===== src/rtl/dir_pkg.sv =====
// rtl/dir_pkg.sv - shared encodings for the directory controller and cache-block FSM
package dir_pkg;

  typedef enum logic [1:0] {
    UNCACHED  = 2'b00,
    SHARED    = 2'b01,
    EXCLUSIVE = 2'b10
  } dir_state_e;

  typedef enum logic [1:0] {
    READ_MISS  = 2'b00,
    WRITE_MISS = 2'b01,
    WRITE_BACK = 2'b10,
    REQ_RSVD   = 2'b11
  } req_type_e;

  typedef enum logic [1:0] {
    ST_IDLE  = 2'b00,
    ST_FETCH = 2'b01,
    ST_DONE  = 2'b10
  } ctrl_state_e;

endpackage


===== src/rtl/dir_entry_array.sv =====
// rtl/dir_entry_array.sv - directory entries {state, sharers} with one write port,
// a request lookup port (plus owner index) and a debug read port
module dir_entry_array
  import dir_pkg::*;
#(
  parameter int NUM_NODES  = 4,
  parameter int NUM_BLOCKS = 4,
  localparam int NODE_W    = $clog2(NUM_NODES),
  localparam int BLK_W     = $clog2(NUM_BLOCKS)
) (
  input  logic                 i_clock,
  input  logic                 i_reset,
  input  logic                 i_wr_en,
  input  logic [BLK_W-1:0]     i_wr_block,
  input  logic [1:0]           i_wr_state,
  input  logic [NUM_NODES-1:0] i_wr_sharers,
  input  logic [BLK_W-1:0]     i_rd_block,
  output logic [1:0]           o_rd_state,
  output logic [NUM_NODES-1:0] o_rd_sharers,
  output logic [NODE_W-1:0]    o_rd_owner,
  input  logic [BLK_W-1:0]     i_dbg_block,
  output logic [1:0]           o_dbg_state,
  output logic [NUM_NODES-1:0] o_dbg_sharers
);

  logic [1:0]           r_state   [NUM_BLOCKS];
  logic [NUM_NODES-1:0] r_sharers [NUM_BLOCKS];

  // Only meaningful when exactly one bit is set (Exclusive entries).
  function automatic logic [NODE_W-1:0] onehot_to_idx(input logic [NUM_NODES-1:0] v);
    onehot_to_idx = '0;
    for (int i = 0; i < NUM_NODES; i++) begin
      if (v[i]) onehot_to_idx = NODE_W'(i);
    end
  endfunction

  always_ff @(posedge i_clock or posedge i_reset) begin
    if (i_reset) begin
      for (int i = 0; i < NUM_BLOCKS; i++) begin
        r_state[i]   <= UNCACHED;
        r_sharers[i] <= '0;
      end
    end else if (i_wr_en) begin
      r_state[i_wr_block]   <= i_wr_state;
      r_sharers[i_wr_block] <= i_wr_sharers;
    end
  end

  assign o_rd_state    = r_state[i_rd_block];
  assign o_rd_sharers  = r_sharers[i_rd_block];
  assign o_rd_owner    = onehot_to_idx(r_sharers[i_rd_block]);
  assign o_dbg_state   = r_state[i_dbg_block];
  assign o_dbg_sharers = r_sharers[i_dbg_block];

endmodule


===== src/rtl/dir_controller.sv =====
// rtl/dir_controller.sv - MSI directory controller: one request at a time,
// issues fetch / invalidate / data-value-reply messages
module dir_controller
  import dir_pkg::*;
#(
  parameter int NUM_NODES  = 4,
  parameter int NUM_BLOCKS = 4,
  localparam int NODE_W    = $clog2(NUM_NODES),
  localparam int BLK_W     = $clog2(NUM_BLOCKS)
) (
  input  logic                 clock,
  input  logic                 reset,
  input  logic                 req_valid,
  output logic                 req_ready,
  input  logic [1:0]           req_type,
  input  logic [NODE_W-1:0]    req_node,
  input  logic [BLK_W-1:0]     req_block,
  output logic                 fetch_valid,
  output logic [NODE_W-1:0]    fetch_node,
  output logic                 fetch_inv,
  input  logic                 fetch_ack,
  output logic                 inv_valid,
  output logic [NUM_NODES-1:0] inv_mask,
  output logic                 reply_valid,
  output logic [NODE_W-1:0]    reply_node,
  output logic                 err,
  input  logic [BLK_W-1:0]     dbg_block,
  output logic [1:0]           dbg_state,
  output logic [NUM_NODES-1:0] dbg_sharers
);

  localparam logic [NUM_NODES-1:0] ONE = {{(NUM_NODES-1){1'b0}}, 1'b1};

  ctrl_state_e          r_state, w_state_d;
  logic [1:0]           r_req_type, w_req_type_d;
  logic [NODE_W-1:0]    r_req_node, w_req_node_d;
  logic [BLK_W-1:0]     r_req_block, w_req_block_d;
  logic                 r_fetch_valid, w_fetch_valid_d;
  logic [NODE_W-1:0]    r_fetch_node, w_fetch_node_d;
  logic                 r_fetch_inv, w_fetch_inv_d;
  logic                 r_inv_valid, w_inv_valid_d;
  logic [NUM_NODES-1:0] r_inv_mask, w_inv_mask_d;
  logic                 r_reply_valid, w_reply_valid_d;
  logic [NODE_W-1:0]    r_reply_node, w_reply_node_d;
  logic                 r_err, w_err_d;

  logic                 w_wr_en;
  logic [BLK_W-1:0]     w_wr_block;
  logic [1:0]           w_wr_state;
  logic [NUM_NODES-1:0] w_wr_sharers;
  logic [1:0]           w_rd_state;
  logic [NUM_NODES-1:0] w_rd_sharers;
  logic [NODE_W-1:0]    w_rd_owner;
  logic [NUM_NODES-1:0] w_req_bit;
  logic [NUM_NODES-1:0] w_inv_cand;
  logic                 w_illegal;
  logic                 w_excl_other;
  logic                 w_excl_self;

  dir_entry_array #(
    .NUM_NODES (NUM_NODES),
    .NUM_BLOCKS(NUM_BLOCKS)
  ) u_entries (
    .i_clock      (clock),
    .i_reset      (reset),
    .i_wr_en      (w_wr_en),
    .i_wr_block   (w_wr_block),
    .i_wr_state   (w_wr_state),
    .i_wr_sharers (w_wr_sharers),
    .i_rd_block   (req_block),
    .o_rd_state   (w_rd_state),
    .o_rd_sharers (w_rd_sharers),
    .o_rd_owner   (w_rd_owner),
    .i_dbg_block  (dbg_block),
    .o_dbg_state  (dbg_state),
    .o_dbg_sharers(dbg_sharers)
  );

  assign w_req_bit    = ONE << req_node;
  assign w_inv_cand   = w_rd_sharers & ~w_req_bit;
  assign w_illegal    = (req_type == REQ_RSVD) || (32'(req_node) >= NUM_NODES);
  assign w_excl_other = (w_rd_state == EXCLUSIVE) && (w_rd_owner != req_node);
  assign w_excl_self  = (w_rd_state == EXCLUSIVE) && (w_rd_owner == req_node);

  always_ff @(posedge clock or posedge reset) begin
    if (reset) begin
      r_state       <= ST_IDLE;
      r_req_type    <= '0;
      r_req_node    <= '0;
      r_req_block   <= '0;
      r_fetch_valid <= 1'b0;
      r_fetch_node  <= '0;
      r_fetch_inv   <= 1'b0;
      r_inv_valid   <= 1'b0;
      r_inv_mask    <= '0;
      r_reply_valid <= 1'b0;
      r_reply_node  <= '0;
      r_err         <= 1'b0;
    end else begin
      r_state       <= w_state_d;
      r_req_type    <= w_req_type_d;
      r_req_node    <= w_req_node_d;
      r_req_block   <= w_req_block_d;
      r_fetch_valid <= w_fetch_valid_d;
      r_fetch_node  <= w_fetch_node_d;
      r_fetch_inv   <= w_fetch_inv_d;
      r_inv_valid   <= w_inv_valid_d;
      r_inv_mask    <= w_inv_mask_d;
      r_reply_valid <= w_reply_valid_d;
      r_reply_node  <= w_reply_node_d;
      r_err         <= w_err_d;
    end
  end

  always_comb begin
    w_state_d       = r_state;
    w_req_type_d    = r_req_type;
    w_req_node_d    = r_req_node;
    w_req_block_d   = r_req_block;
    w_fetch_valid_d = r_fetch_valid;
    w_fetch_node_d  = r_fetch_node;
    w_fetch_inv_d   = r_fetch_inv;
    w_inv_valid_d   = 1'b0;
    w_inv_mask_d    = '0;
    w_reply_valid_d = 1'b0;
    w_reply_node_d  = r_reply_node;
    w_err_d         = 1'b0;
    w_wr_en         = 1'b0;
    w_wr_block      = r_req_block;
    w_wr_state      = w_rd_state;
    w_wr_sharers    = w_rd_sharers;

    case (r_state)
      ST_IDLE: begin
        if (req_valid) begin
          w_req_type_d  = req_type;
          w_req_node_d  = req_node;
          w_req_block_d = req_block;
          w_wr_block    = req_block;
          w_state_d     = ST_DONE;
          if (w_illegal) begin
            w_err_d = 1'b1;
          end else begin
            case (req_type)
              READ_MISS: begin
                if (w_excl_other) begin
                  w_fetch_valid_d = 1'b1;
                  w_fetch_node_d  = w_rd_owner;
                  w_fetch_inv_d   = 1'b0;
                  w_state_d       = ST_FETCH;
                end else begin
                  w_reply_valid_d = 1'b1;
                  w_reply_node_d  = req_node;
                  w_wr_en         = 1'b1;
                  w_wr_state      = SHARED;
                  w_wr_sharers    = (w_rd_state == SHARED) ? (w_rd_sharers | w_req_bit) : w_req_bit;
                end
              end
              WRITE_MISS: begin
                if (w_excl_other) begin
                  w_fetch_valid_d = 1'b1;
                  w_fetch_node_d  = w_rd_owner;
                  w_fetch_inv_d   = 1'b1;
                  w_state_d       = ST_FETCH;
                end else begin
                  w_reply_valid_d = 1'b1;
                  w_reply_node_d  = req_node;
                  // Uncached entries have no sharers, so the candidate mask is empty there.
                  if (!w_excl_self) begin
                    w_inv_valid_d = |w_inv_cand;
                    w_inv_mask_d  = w_inv_cand;
                    w_wr_en       = 1'b1;
                    w_wr_state    = EXCLUSIVE;
                    w_wr_sharers  = w_req_bit;
                  end
                end
              end
              WRITE_BACK: begin
                if (w_excl_self) begin
                  w_wr_en      = 1'b1;
                  w_wr_state   = UNCACHED;
                  w_wr_sharers = '0;
                end else begin
                  w_err_d = 1'b1;
                end
              end
              default: w_err_d = 1'b1;
            endcase
          end
        end
      end
      ST_FETCH: begin
        if (fetch_ack) begin
          w_fetch_valid_d = 1'b0;
          w_fetch_inv_d   = 1'b0;
          w_reply_valid_d = 1'b1;
          w_reply_node_d  = r_req_node;
          w_wr_en         = 1'b1;
          w_wr_block      = r_req_block;
          if (r_req_type == READ_MISS) begin
            w_wr_state   = SHARED;
            w_wr_sharers = (ONE << r_fetch_node) | (ONE << r_req_node);
          end else begin
            w_wr_state   = EXCLUSIVE;
            w_wr_sharers = ONE << r_req_node;
          end
          w_state_d = ST_DONE;
        end
      end
      ST_DONE: w_state_d = ST_IDLE;
      default: w_state_d = ST_IDLE;
    endcase
  end

  assign req_ready   = (r_state == ST_IDLE);
  assign fetch_valid = r_fetch_valid;
  assign fetch_node  = r_fetch_node;
  assign fetch_inv   = r_fetch_inv;
  assign inv_valid   = r_inv_valid;
  assign inv_mask    = r_inv_mask;
  assign reply_valid = r_reply_valid;
  assign reply_node  = r_reply_node;
  assign err         = r_err;

endmodule


===== config.mk =====
export PLATFORM = ihp-sg13g2
export DESIGN_NAME = dir_controller
export DESIGN_NICKNAME = d
export VERILOG_FILES = /design/src/rtl/dir_pkg.sv /design/src/rtl/dir_entry_array.sv /design/src/rtl/dir_controller.sv
export SDC_FILE = /design/constraint.sdc
export NUM_CORES = 1
export LEC_CHECK = 0
export BUFFER_PORTS_ARGS = -buffer_cell sg13g2_buf_2
export CAP_MARGIN = 20
export CORE_AREA = 20 20 134 109
export DETAILED_ROUTE_END_ITERATION = 16
export DIE_AREA = 0 0 154 129
export GPL_TIMING_DRIVEN = 0
export PLACE_DENSITY_LB_ADDON = 0.2
export SLEW_MARGIN = 20
export SYNTH_ARGS = -nofsm -noshare
export SYNTH_HDL_FRONTEND = slang
export SYNTH_SLANG_ARGS = --single-unit

===== constraint.sdc =====
create_clock -name clock -period 4.6 [get_ports clock]
set_input_delay 0.69 -clock clock [delete_from_list [all_inputs] [get_ports clock]]
set_output_delay 0.69 -clock clock [all_outputs]
set_load 0.1 [all_outputs]

==> results of run 1 <==
## power groups by stage
stage	Sequential, W	Combinational, W	Clock [W]
finish	0.000786	0.000610	0.000161
global route	0.000796	0.000651	0.000180
CTS	0.000786	0.000611	0.000165
detailed placement	0.000793	0.000609	0
global placement	0.000790	0.000596	0
floorplan	0.000872	0.000389	0
## worst max-delay path, stage by stage
cell and delay (ns):
buf_1 0.25, mux4_1 0.30, buf_2 0.20
## cell usage after synthesis (all sizes together)
cell type  count  area share (%)
or2            1            0.19
and2           5            0.95
buf           10             3.2
a21o           9             2.4
nor2          20             3.1
o21ai         24             4.6
nor3           9             1.7
a221oi         2            0.61
nand2         20             3.4
nor2b         11             2.1
and4           3            0.91
nand2b         8             1.5
a22oi         15             3.4
nor4           2            0.68
mux4          13              10
inv           20             2.3
nand3b         4             1.1
a21oi         10             2.0
or3            1            0.27
xnor2          4             1.2
nand3          6             1.1
mux2          18             6.8
dfrbpq        45              46
## path summary, 6_finish.rpt
kind                                                to  slack [ns]  cells past startpoint
worst max register to register    u_entries.r_state[4]        2.86                     10
max in group asynchronous         u_entries.r_state[0]        3.30                      5
worst min register to register           reply_node[1]        0.29                      2
worst min-delay path                     reply_node[1]        0.29                      2
worst max-delay path                    dbg_sharers[0]        2.47                      3
min in group asynchronous       u_entries.r_sharers[0]        0.97                      4
## cells by family (layout without fill, tap and decap cells)
logic type | count (synthesis) | in the layout
xor+xnor | 4 | 4
flops | 45 | 45
simple gates | 90 | 90
buf+inv | 30 | 82
mux | 31 | 31
compound gates | 60 | 60
## per-stage QoR
stage	utilization [%]	total power [W]
global placement	53.01	0.001386
global route	55.64	0.001627
CTS	55.64	0.001562
finish	55.64	0.001556
floorplan	-	0.001261
detailed placement	54.09	0.001402
## flip-flops by register name, summed over array words and instances (netlist names)
signal,count
inv_mask,4
fetch_node,2
r_req_type,2
err,1
r_req_block,2
reply_valid,1
u_entries.r_sharers,16
fetch_valid,1
fetch_inv,1
reply_node,2
r_req_node,2
r_state,2
inv_valid,1
u_entries.r_state,8
## cells in the final DEF (no fill, tap or decap)
cell / count
dfrbpq_1: 45
buf_2: 26
o21ai_1: 24
inv_1: 23
buf_1: 20
nor2_1: 19
mux2_1: 18
nand2_1: 15
a22oi_1: 15
mux4_1: 13
nor2b_1: 11
buf_4: 10
a21o_1: 9
nor3_1: 9
a21oi_1: 9
nand2b_1: 8
nand3_1: 6
and2_1: 5
nand2_2: 5
nand3b_1: 4
xnor2_1: 4
and4_1: 3
buf_8: 2
a221oi_1: 2
buf_16: 1
or2_1: 1
nor4_2: 1
nor2_2: 1
a21oi_2: 1
or3_1: 1
nor4_1: 1
## cell type report
cell class	instances	area (µm²)
Clock inverter	3	16.33
Timing Repair Buffer	40	337.5
Buffer	10	150.6
Fill cell	517	4197
Multi-Input combinational cell	185	2315
Clock buffer	9	130.6
Inverter	20	108.9
Sequential cell	45	2205
## routing by layer
metal | GRT usage, % | share of wire (%) | vias up
Metal5 | 0 | 0.043 | -
Metal4 | 0 | 1.7 | 2
Metal3 | 11.88 | 49 | 37
Metal2 | 15.83 | 49 | 941
Metal1 | - | - | 1082
==> results.sh, run 1 <==
export IMPL_yosysWarnings=1
export IMPL_wl_metal4_um=162
export IMPL_die_h_um=129
export IMPL_io_buffers=26
export IMPL_netlist_instances=260
export IMPL_area_delta_synth_final_pct=10.14
export IMPL_cp_required_ns=3.91
export IMPL_taps=0
export IMPL_diodes=0
export IMPL_cp_arrival_ns=1.44
export IMPL_clkPwrFrac_pct=10.3
export IMPL_drv_slew=0
export IMPL_yosysSeqAreaShare_pct=46.13
export IMPL_routed_via_count=2062
export IMPL_place_area_um2=5117
export IMPL_nNetsFinal=323
export IMPL_rsz0062_at_grt="no"
export IMPL_netSwitchingFraction_pct=35.48
export IMPL_wl_mm=9.400
export IMPL_regToRegStartpoint="u_entries.r_sharers[3]"
export IMPL_p_leak_nw=290.3
export IMPL_cts_sinks=45
export IMPL_synthMuxAreaShare_pct=17.20
export IMPL_tightest_slew_ns=0.3985
export IMPL_ys_types=30
export IMPL_criticalPathCategory="in2out"
export IMPL_critPathMaxFanout=6
export IMPL_ctsResizeCount=0
export IMPL_finalCriticalPeriod_ns=2.129
export IMPL_initial_core_util_pct=50.52
export IMPL_ant_nets=0
export IMPL_synth_compound_area_share_pct=12.97
export IMPL_grt_max_degree=9
export IMPL_wl_per_cell_um=30.13
export IMPL_wl_metal3_mm=4.632
export IMPL_ys_ff_latch=45
export IMPL_drc_errors=0
export IMPL_p_comb_share_pct=39.2
export IMPL_crit_path_start="dbg_block[0]"
export IMPL_min_path_type="reg2reg"
export IMPL_power_density_nw_per_um2=295.6
export IMPL_pwr_share_seq_pct=50.5
export IMPL_grt_antenna_before_repair=0
export IMPL_routed_via_density=6.609
export IMPL_gr_total_overflow=0
export IMPL_clk_path_buf_depth=2
export IMPL_cts_tree="built"
export IMPL_critPathLaunchType="input pin"
export IMPL_hold_violations=0
export IMPL_switchingPower_w=0.0005521
export IMPL_dp_slack_ns=2.307
export IMPL_maxSlewHeadroom_pct=84.11
export IMPL_vdd_drop_max_mv=1.762
export IMPL_min_from="reply_node[1]"
export IMPL_track_usage_pct=6.799
export IMPL_endpoint_kind="output port"
export IMPL_synth_simple_area_share_pct=17.05
export IMPL_worstSkewPairLatency_ns=0.24
export IMPL_postSynthAreaPerCell_um2=18.38
export IMPL_synth_comb_area_leader="multiplexers"
export IMPL_dp_cells=300
export IMPL_synth_nets=272
export IMPL_core_area_um2=9460
export IMPL_fin_tns_setup_ns=0
export IMPL_finClkSkew_ns=0.01061
export IMPL_io_pins=32
export IMPL_die_area_um2=19870
export IMPL_whs_ns=0.2919
export IMPL_dp_final_hpwl_mm=7.257
export IMPL_place_congestion=0.4802
export IMPL_synth_xor_area_share_pct=1.215
export IMPL_setup_slack_ns=2.471
export IMPL_core_rowCount=22
export IMPL_firstDrtPassIters=4
export IMPL_instances_no_fill=312
export IMPL_grt_pass1_vias=2246
export IMPL_stdcell_area_um2=5264
export IMPL_cts_htree_levels=3
export IMPL_drive_above_1_share_pct=15.06
export IMPL_max_cap_violations=0
export IMPL_wl_metal2_mm=4.600
export IMPL_fanout_violations=0
export IMPL_cts_buffers=9
export IMPL_period_share_pct=46.28
export IMPL_setup_viol=0
export IMPL_drtIter0Drc=170
export IMPL_fmax_ghz=0.4697
export IMPL_ctsHoldBuffers=0
export IMPL_post_cts_setup_buffers=0
export IMPL_status="finished clean"
export IMPL_power_internal_w=0.001004
export IMPL_path_clk_slew_ns=0.04
export IMPL_cts_root_buf="buf_4"
export IMPL_synth_cell_area_um2=4779
export IMPL_die_w_um=154
export IMPL_grt_pass1_wl_mm=14.72
No activity file was read; power rests on OpenSTA's default activity.
==> run 2, diff against run 1 <==
--- a/config.mk
+++ b/config.mk
@@ -5,11 +5,12 @@
 export SDC_FILE = /design/constraint.sdc
 export NUM_CORES = 1
 export LEC_CHECK = 0
+export ABC_AREA = 1
 export BUFFER_PORTS_ARGS = -buffer_cell sg13g2_buf_2
 export CAP_MARGIN = 20
-export CORE_AREA = 20 20 134 109
+export CORE_AREA = 20 20 135 110
 export DETAILED_ROUTE_END_ITERATION = 16
-export DIE_AREA = 0 0 154 129
+export DIE_AREA = 0 0 155 130
 export GPL_TIMING_DRIVEN = 0
 export PLACE_DENSITY_LB_ADDON = 0.2
 export SLEW_MARGIN = 20
==> constraint.sdc (replaced) <==
create_clock -name clock -period 2.2 [get_ports clock]
set_input_delay 0.33 -clock clock [delete_from_list [all_inputs] [get_ports clock]]
set_output_delay 0.33 -clock clock [all_outputs]
set_load 0.1 [all_outputs]
==> run 2 against run 1 <==
Effect of this change: first-iteration DRC count is 9.4% higher; global-route usage is 0.22 points higher; combinational power is 89% higher; sequential share of layout area is 0.92 points lower; design area is 2.2% higher.
==> results.sh, run 2 <==
export IMPL_instances_no_fill=421
export IMPL_top_register="u_entries.r_sharers"
export IMPL_synth_most_common_cell="nand2_1"
export IMPL_synth_cell_area_um2=4826
export IMPL_critPathMaxFanout=8
export IMPL_fanout_violations=0
export IMPL_maxSlewHeadroom_pct=88.36
export IMPL_dp_final_hpwl_mm=8.131
export IMPL_synth_nets=373
export IMPL_min_from="fetch_inv"
export IMPL_synthFlopType="dfrbpq_1"
export IMPL_tightest_slew_ns=0.2918
export IMPL_routed_via_density=5.971
export IMPL_status="finished clean"
export IMPL_cp_required_ns=2.32
export IMPL_fmax_ghz=0.4862
export IMPL_drive_above_1_share_pct=14.01
export IMPL_period_share_pct=93.49
export IMPL_dp_cells=409
export IMPL_power_density_nw_per_um2=584.1
export IMPL_area_delta_synth_final_pct=11.50
export IMPL_cts_tree="built"
export IMPL_yosysTopAreaCell="dfrbpq_1"
export IMPL_cp_arrival_ns=2.18
export IMPL_die_area_um2=20150
export IMPL_initial_core_util_pct=48.39
export IMPL_routed_via_count=2514
export IMPL_grt_pass1_wl_mm=15.90
export IMPL_worstSkewPairLatency_ns=0.24
export IMPL_die_h_um=130
export IMPL_firstDrtPassIters=4
export IMPL_synth_area_leaders="dfrbpq_1, nand2_1, a21oi_1, o21ai_1, nor2_1"
export IMPL_ant_nets=0
export IMPL_grt_pass1_vias=2536
export IMPL_core_area_um2=9974
export IMPL_synthTopCellsByCount="nand2_1, dfrbpq_1, inv_1"
export IMPL_drtIter0Drc=186
export IMPL_whs_ns=0.3027
export IMPL_layout_commonest_cell="nand2_1"
export IMPL_grt_antenna_before_repair=0
export IMPL_critPathLaunchType="input pin"
export IMPL_clk_path_buf_depth=2
export IMPL_total_power_w=0.003143
export IMPL_ctsResizeCount=0
export IMPL_min_path_type="reg2reg"
export IMPL_postSynthAreaPerCell_um2=13.37
export IMPL_drc_errors=0
export IMPL_finalCriticalPeriod_ns=2.057
export IMPL_ys_ff_latch=45
export IMPL_nFillCells=585
export IMPL_post_cts_setup_buffers=0
export IMPL_yosysWarnings=1
export IMPL_wl_per_cell_um=24.20
export IMPL_synth_top_area_share_pct=45.68
export IMPL_stdcell_area_um2=5382
export IMPL_crit_path_start="req_block[0]"
export IMPL_yosysSeqAreaShare_pct=45.68
export IMPL_gr_total_overflow=0
export IMPL_mostFrequentLayoutCells="nand2_1, dfrbpq_1, inv_1"
export IMPL_cts_htree_levels=3
export IMPL_path_clk_slew_ns=0.05
export IMPL_setup_viol=0
export IMPL_ys_types=25
export IMPL_p_leak_nw=307.8
export IMPL_diodes=0
export IMPL_criticalPathCategory="in2reg"
export IMPL_io_buffers=31
export IMPL_max_cap_violations=0
export IMPL_track_usage_pct=7.021
export IMPL_core_rowCount=23
export IMPL_hold_violations=0
export IMPL_taps=0
export IMPL_io_pins=32
export IMPL_finClkSkew_ns=0.007292
export IMPL_largest_register_ffs=16
export IMPL_grt_max_degree=9
export IMPL_regToRegStartpoint="r_state[1]"
export IMPL_cts_sinks=45
export IMPL_wl_mm=10.19
export IMPL_ctsHoldBuffers=0
export IMPL_rsz0062_at_grt="no"
export IMPL_netlist_instances=361
export IMPL_cts_root_buf="buf_4"
export IMPL_vdd_drop_max_mv=8.221
export IMPL_place_congestion=0.4826
export IMPL_place_area_um2=5231
export IMPL_drv_slew=0
export IMPL_r2r_setup_slack_ns=0.24
export IMPL_endpoint_kind="register"
export IMPL_die_w_um=155
export IMPL_cts_buffers=9
export IMPL_nNetsFinal=432
run 2: cell count changes in the layout (fill, tap and decap cells not counted), moves of 7 or more:
cell	previous run	this run
nor2_1	19	31
a21oi_1	9	28
nand2_1	15	119
mux4_1	13	0
mux2_1	18	3
inv_1	23	44
buf_2	26	33
run 2: final cells by class:
class / count / area [µm²] / area share (%)
repair buffers: 48 / 408.2 / 7.586
multi-input cells: 266 / 2246 / 41.74
inverters: 45 / 263.1 / 4.889
clock buffers: 9 / 130.6 / 2.428
clock inverters: 3 / 16.33 / 0.3034
flip-flops and latches: 45 / 2205 / 40.96
plain buffers: 5 / 112.5 / 2.090
run 2: logic make-up (layout without fill, tap and decap cells):
logic type	Yosys count	after routing	share of synthesized area (%)
muxes	3	3	1.128
xor gates and xnor gates	1	1	0.3008
DFF	45	45	45.68
and+or+nand+nor	192	192	31.09
AOI/OAI and AO/OA	70	70	14.02
buffers and inverters	50	110	7.783
run 2: metal layers:
layer   GRT usage (%)  vias to the layer above  wire [µm]
Metal1              -                     1314          -
Metal2          15.25                     1125       4689
Metal3          13.01                       73       5163
Metal4              0                        2        324
Metal5              0                        -         10
run 2: power breakdown:
group / total [W] / internal, W / switching, W
registers: 0.00166 / 0.00153 / 0.000122
clock network: 0.000342 / 0.000155 / 0.000188
logic: 0.00115 / 0.000317 / 0.000828
run 2: final timing paths:
kind,end,cells after the start
setup / recovery,u_entries.r_sharers[14],17
hold / removal,fetch_inv,2
setup reg to reg,u_entries.r_sharers[14],13
hold reg to reg,fetch_inv,2
max in group asynchronous,u_entries.r_state[3],5
min in group asynchronous,r_req_type[1],4
run 2: stage by stage:
| stage | util [%] | setup WS (ns) | TNS (ns) |
|---|---|---|---|
| global route | 53.96 | 0.001375 | 0 |
| floorplan | - | 0.1850 | 0 |
| global placement | 51.21 | 0.1125 | 0 |
| detailed placement | 52.45 | -0.1025 | -1.567 |
| finish | 53.96 | 0.1433 | 0 |
| CTS | 53.92 | 0.1388 | 0 |
run 2: worst max-delay path, cell delays in order:
cell and delay, ns:
buf_2 0.08, buf_16 0.08, buf_16 0.06, buf_1 0.16, nand2_1 0.08, o21ai_1 0.05, a22oi_1 0.19, nor2_2 0.17
nand3_1 0.14, nand2b_1 0.15, a21oi_2 0.13, nand2_2 0.09, nor2_2 0.10, buf_1 0.22, inv_4 0.07, nand2_1 0.04
nand2_1 0.05
==> run 3, diff against run 2 <==
--- a/config.mk
+++ b/config.mk
@@ -8,11 +8,12 @@
 export ABC_AREA = 1
 export BUFFER_PORTS_ARGS = -buffer_cell sg13g2_buf_2
 export CAP_MARGIN = 20
-export CORE_AREA = 20 20 135 110
+export CORE_AREA = 20 20 148 120
 export DETAILED_ROUTE_END_ITERATION = 16
-export DIE_AREA = 0 0 155 130
+export DIE_AREA = 0 0 168 140
 export GPL_TIMING_DRIVEN = 0
 export PLACE_DENSITY_LB_ADDON = 0.2
+export RECOVER_POWER = 25
 export SLEW_MARGIN = 20
 export SYNTH_ARGS = -nofsm -noshare
 export SYNTH_HDL_FRONTEND = slang
==> constraint.sdc (replaced) <==
create_clock -name clock -period 2.3 [get_ports clock]
set_input_delay 0.345 -clock clock [delete_from_list [all_inputs] [get_ports clock]]
set_output_delay 0.345 -clock clock [all_outputs]
set_load 0.1 [all_outputs]
==> run 3 against run 2 <==
Effect of this change: total power fell by 4.1%; routed wire length rose by 3.9%; critical path depth unchanged; critical endpoint is now u_entries.r_sharers[9]; sequential share of layout area rose by 0.083 points; sequential cell count did not move.
==> results.sh, run 3 (synthesis gave the netlist of run 2 again) <==
export IMPL_dp_final_hpwl_mm=8.369
export IMPL_endpoint_kind="register"
export IMPL_drc_errors=0
export IMPL_critPathLaunchType="input pin"
export IMPL_nNetsFinal=431
export IMPL_cp_top_family="simple AND/OR/NAND/NOR gates"
export IMPL_setup_slack_ns=0.2257
export IMPL_ff2ff_path_depth=13
export IMPL_fmax_ghz=0.4821
export IMPL_maxSlewHeadroom_pct=88.12
export IMPL_largest_register_ffs=16
export IMPL_routed_via_density=5.952
export IMPL_track_usage_pct=6.318
export IMPL_regToRegStartpoint="r_state[1]"
export IMPL_power_density_nw_per_um2=561.3
export IMPL_final_seq_area_um2=2205
export IMPL_layout_commonest_cell="nand2_1"
export IMPL_crit_path_start="req_block[0]"
export IMPL_cts_buffers=9
export IMPL_cp_required_ns=2.42
export IMPL_top_register="u_entries.r_sharers"
export IMPL_criticalPathCategory="in2reg"
export IMPL_grt_max_degree=9
export IMPL_wl_mm=10.59
export IMPL_drv_slew=0
export IMPL_setup_viol=0
export IMPL_ctsResizeCount=0
export IMPL_taps=0
export IMPL_max_cap_violations=0
export IMPL_crit_chain="buf_2, buf_16, buf_16, buf_1, nand2_1, o21ai_1, a22oi_1, nor2_2, nand3_1, nand2b_1, a21oi_2, nand2_2, nor2_2, buf_1, inv_4, nand2_1, nand2_1"
export IMPL_place_congestion=0.4782
export IMPL_cts_htree_levels=3
export IMPL_dp_slack_ns=-0.02186
export IMPL_dp_cells=408
export IMPL_diodes=0
export IMPL_finalCriticalPeriod_ns=2.074
export IMPL_utilization_pct=44.51
export IMPL_tightest_slew_ns=0.2980
export IMPL_core_rowCount=25
export IMPL_path_clk_slew_ns=0.04
export IMPL_min_to="fetch_inv"
export IMPL_ctsHoldBuffers=0
export IMPL_period_share_pct=90.19
export IMPL_area_delta_synth_final_pct=11.28
export IMPL_die_area_um2=23520
export IMPL_wl_per_cell_um=25.21
export IMPL_post_cts_setup_buffers=0
export IMPL_critPathMaxFanout=8
export IMPL_cts_tree="built"
export IMPL_cp_num_buf_inv=6
export IMPL_initial_core_util_pct=40.00
export IMPL_worstSkewPairLatency_ns=0.24
export IMPL_firstDrtPassIters=4
export IMPL_cts_sinks=45
export IMPL_gr_total_overflow=0
export IMPL_io_buffers=31
export IMPL_fin_tns_setup_ns=0
export IMPL_multi_input_area_um2=2246
export IMPL_finClkSkew_ns=0.01357
export IMPL_instances_no_fill=420
export IMPL_cpMaxStageDelayCell="buf_1"
export IMPL_hold_path_cell_count=2
export IMPL_die_w_um=168
export IMPL_cp_common_cell="nand2_1"
export IMPL_grt_antenna_before_repair=0
export IMPL_hold_violations=0
export IMPL_status="finished clean"
export IMPL_drtIter0Drc=163
export IMPL_drive_above_1_share_pct=13.57
export IMPL_clk_path_buf_depth=2
export IMPL_grt_pass1_vias=2580
export IMPL_rsz0062_at_grt="no"
export IMPL_core_area_um2=12070
export IMPL_total_power_w=0.003015
export IMPL_min_from="fetch_inv"
export IMPL_r2r_setup_slack_ns=0.31
export IMPL_vdd_drop_max_mv=10.97
export IMPL_slowest_delay_ns=0.24
export IMPL_min_path_type="reg2reg"
export IMPL_r2r_end="u_entries.r_sharers[9]"
export IMPL_cts_root_buf="buf_4"
export IMPL_nFillCells=771
export IMPL_grt_pass1_wl_mm=16.41
export IMPL_routed_via_count=2500
export IMPL_p_leak_nw=435.7
export IMPL_mostFrequentLayoutCells="nand2_1, dfrbpq_1, inv_1"
export IMPL_die_h_um=140
export IMPL_fanout_violations=0
export IMPL_cp_arrival_ns=2.20
export IMPL_io_pins=32
export IMPL_ant_nets=0
run 3: how the worst max path moves through the flow:
| stage | end | slack, ns | cells past startpoint |
|---|---|---|---|
| after floorplan | u_entries.r_state[0] | 0.28 | 9 |
| after global placement | u_entries.r_state[0] | 0.19 | 15 |
| after detailed placement | u_entries.r_sharers[14] | -0.02 | 17 |
| after CTS | u_entries.r_sharers[14] | 0.23 | 17 |
| after global routing | u_entries.r_sharers[14] | 0.08 | 13 |
| final | u_entries.r_sharers[9] | 0.23 | 17 |
run 3: cell type report:
| type | instances | area share (%) |
|---|---|---|
| inverter | 45 | 4.899 |
| multi-input combinational | 266 | 41.82 |
| timing repair buffer | 47 | 7.399 |
| buffer | 5 | 2.095 |
| clock buffer | 9 | 2.432 |
| sequential | 45 | 41.05 |
| clock inverter | 3 | 0.3041 |
run 3: stage by stage:
step,hold slack [ns],area [µm²]
2_1_floorplan,0.2789,4826
3_3_place_gp,0.2810,5108
3_5_place_dp,0.2874,5224
4_1_cts,0.2947,5371
5_1_grt,0.3163,5371
6_report,0.2939,5371
run 3: worst register-to-register path: stages (launching register included):
cell and delay, ns:
dfrbpq_1 0.21, nor2_1 0.24, inv_1 0.09, nor2_1 0.13
buf_1 0.14, buf_1 0.18, nor2_1 0.15, a21oi_2 0.14
nand2_2 0.09, nor2_2 0.09, buf_1 0.24, inv_4 0.07
nand2_1 0.04, nand2_1 0.05
run 3: per-layer routing:
layer,routed length [µm],global-route usage [%],up-vias
Metal2,5139,14.22,1133
Metal5,0,0,-
Metal3,5197,11.35,54
Metal1,-,-,1313
Metal4,252,0.01955,0
run 3: where the power goes:
part | internal [W] | total [W] | switching, W
registers | 0.00147 | 0.00158 | 0.000118
logic | 0.000302 | 0.00110 | 0.000794
clock network | 0.000148 | 0.000334 | 0.000186
